==> src/rtl/pattern_checker_sat_counter.sv <==
// sat_counter: saturating up-counter with synchronous clear (clear beats increment).
module sat_counter #(
  parameter int W = 16
) (
  input  logic         clk,
  input  logic         reset,
  input  logic         inc,
  input  logic         clr,
  output logic [W-1:0] count
);
  logic [W-1:0] count_q, count_d;
  always_comb count_d = clr ? '0 : (inc && count_q != '1) ? count_q + 1'b1 : count_q;
  always_ff @(posedge clk) count_q <= reset ? '0 : count_d;
  assign count = count_q;
endmodule

==> config.mk <==
export PLATFORM = asap7
export DESIGN_NAME = sat_counter
export DESIGN_NICKNAME = d
export VERILOG_FILES = /design/src/rtl/pattern_checker_sat_counter.sv
export SDC_FILE = /design/constraint.sdc
export NUM_CORES = 1
export LEC_CHECK = 0
export ABC_CLOCK_PERIOD_IN_PS = 170
export BUFFER_PORTS_ARGS = -buffer_cell BUFx4_ASAP7_75t_R
export CORE_ASPECT_RATIO = 0.7
export CORE_MARGIN = 1.5
export CORE_UTILIZATION = 40
export CORNER = BC
export CTS_CLUSTER_SIZE = 8
export DETAILED_ROUTE_END_ITERATION = 8
export PLACE_DENSITY = 0.61
export SYNTH_ARGS = -nofsm -noshare
export SYNTH_HDL_FRONTEND = slang
export SYNTH_SLANG_ARGS = --single-unit
==> constraint.sdc <==
# times in ps, capacitances in fF
create_clock -name clk -period 170 [get_ports clk]
set_input_delay 34 -clock clk [delete_from_list [all_inputs] [get_ports clk]]
set_output_delay 34 -clock clk [all_outputs]
set_load 0.5 [all_outputs]
==> flow_metrics.py <==
metrics = {
    "status": {
        "violations": "negative setup slack",
        "status": "finished with violations",
    },
    "grt": {
        "grt_pass1_vias": 1018,
        "grt_max_degree": 10,
        "grt_pass1_wl_um": 428,
        "globalRouteTotalUtil": 0.0439,
        "grt_overflow": 0,
    },
    "finish": {
        "design_area_sq_um": 18.4,
        "regArea_sq_um": 4.68,
        "fillCellCount": 173,
        "final-instance-count-excl-fill": 184,
        "finalNetCount": 155,
        "antenna_cells": 0,
        "layout_common_cells": "28 x BUFx3, 19 x INVx1, 19 x BUFx4",
        "final_util": 0.599,
        "final_common_cell": "BUFx3",
        "syn2layout_area_growth_pct": 45.2,
        "largest_register_ffs": 16,
        "layout-drive-gt1-share": 0.493,
        "multi_input_area_sq_um": 7.04,
    },
    "drt": {
        "drt-initial-drc-count": 5,
        "m2_length_um": 111,
        "m4_length_um": 17,
        "vias": 976,
        "wl_um": 250,
        "via_per_inst": 5.30,
        "drt_first_pass_iters": 3,
        "ant_nets": 0,
        "wl_per_cell_um": 1.36,
        "drc": 0,
        "wl_m3_um": 111,
    },
    "clock_tree": {
        "clockBufferDepth": 2,
        "root_buffer": "BUFx2",
        "ctsHoldBuffers": 0,
        "cts.sinks": 16,
        "cts_max_level": 1,
        "clock_latency_ps": 33,
        "clk_pin_slew_ps": 22,
        "cts_made_buffers": 3,
        "cts_tree": "done",
    },
    "sta": {
        "rsz0062_at_grt": "true",
        "post-route-period-util": 1.05,
        "finalWorstSetupSlack_ps": -8.91,
        "slew_headroom": 0.853,
        "slew_violations": 0,
        "whs_ps": 23.2,
        "max_clock_freq_mhz": 5590,
        "layout_min_cycle_time_ps": 179,
        "skew_ps": 2.62,
        "max_slew.worst_pin.slew_ps": 47.1,
        "finalHoldViolations": 0,
        "setup_viol": 11,
        "setup_tns_ps": -59.6,
    },
    "die": {
        "fp.dieW_um": 9.73,
        "die_y_um": 7.71,
        "core-area_sq_um": 30.7,
        "start_util": 0.413,
        "fp.dieArea_sq_um": 75.0,
        "io_pins": 20,
        "rows": 17,
    },
    "power_and_ir_drop": {
        "p_total_mw": 0.245,
        "p_leak_nw": 14.2,
        "p_per_area_nw_per_um2": 13300,
        "peakVddDrop_v": 0.00338,
    },
    "logic_synthesis": {
        "syn_inst": 100,
        "synthArstFlopShare": 0,
        "syn_area_per_cell_sq_um": 0.127,
        "synth.cell_area_sq_um": 12.7,
        "syn_nets": 104,
        "yosysUniqueCellTypes": 25,
        "ys_warn_count": 1,
        "ys.flop_type": "DFFHQNx1",
        "ys_seq_area_frac": 0.368,
        "ys_seq_elements": 16,
    },
    "setup_path": {
        "critPathArrivalTime_ps": 204,
        "critical_path.max_stage_delay_ps": 43,
        "endpoint_kind": "flop",
        "critPathRequiredTime_ps": 195,
        "cp_slowest_cell": "DFFHQNx1",
        "crit_type": "flop to flop",
        "worstPathMaxFanout": 6,
        "r2r_start": "count[0]",
        "startpoint": "count[0]",
        "cpLargestDelayFamily": "simple AND/OR/NAND/NOR gates",
        "crit_chain": "OR4x1 -> OR4x2 -> OAI21x1 -> BUFx3 -> AND3x1",
        "path_buf_inv": 1,
        "worstSetupStartpointType": "flop",
    },
    "placed_design": {
        "place_congestion": 0.501,
        "dp.cells": 178,
        "port_buffers": 19,
        "placed_area_sq_um": 17.9,
        "pre_cts_slack_ps": -12.0,
        "place_hpwl_um": 218,
    },
    "worst_hold_path": {
        "hold_path.startpoint": "clr",
        "hold_class": "primary input to flop",
    },
    "run": {
        "drv_cap": 0,
    },
}
==> Yosys cell counts, drive strengths merged, types with 4 or more instances <==
cell type	n	area share
OAI21	7	0.064
NOR2	5	0.034
XNOR2	6	0.082
OR4	6	0.051
AND2	7	0.057
OR2	4	0.030
INV	19	0.066
DFFHQN	16	0.37
AND3	8	0.055
NAND2	4	0.028
OR3	4	0.028
OA211	4	0.037
==> path summary, 6_finish.rpt <==
| path | slack [ps] | cells after the start | end |
|---|---|---|---|
| max | -9 | 5 | count[4] |
| min | 23 | 3 | count[15] |
| max reg2reg | -9 | 5 | count[4] |
| min reg2reg | 48 | 2 | count[15] |
==> repair_timing <==
item / in CTS / in global routing
resized for setup: 1 / 0
pin swaps: 5 / 4
setup buffers: 0 / 2
endpoints found under the setup margin: 14 / 16
==> power breakdown <==
group	internal, mW	switching, mW	leakage (nW)
sequential	0.142	0.000463	2.68
combinational	0.0104	0.00743	11.3
clock	0.0381	0.0469	0.217
total	0.190	0.0548	14.2
==> layer usage <==
layer,GRT usage,part of all wire,vias up
M4,0.0248,0.068,13
M2,0.0927,0.44,506
M7,0,0,-
M1,-,-,421
M6,0,0,0
M3,0.0848,0.44,36
M5,0.0110,0.040,0
==> layout make-up <==
cell class	count	area share
Clock buffer	4	0.0182
Inverter	19	0.0451
Multi-Input combinational cell	63	0.382
Sequential cell	16	0.254
Tap cell	34	0.0538
Timing Repair Buffer	48	0.246
==> tightest hold or removal path, cell delays in order <==
cell and delay, ps:
BUFx4 15, OR2x2 14, AOI21x1 6
==> logic make-up (layout without fill, tap and decap cells) <==
group / after synthesis / in the layout / share of synthesized area
xor+xnor: 6 / 6 / 0.0816
buf+inv: 21 / 71 / 0.0782
simple gates: 43 / 43 / 0.345
flops: 16 / 16 / 0.368
compound gates: 14 / 14 / 0.128
No activity file was read; power rests on OpenSTA's default activity.
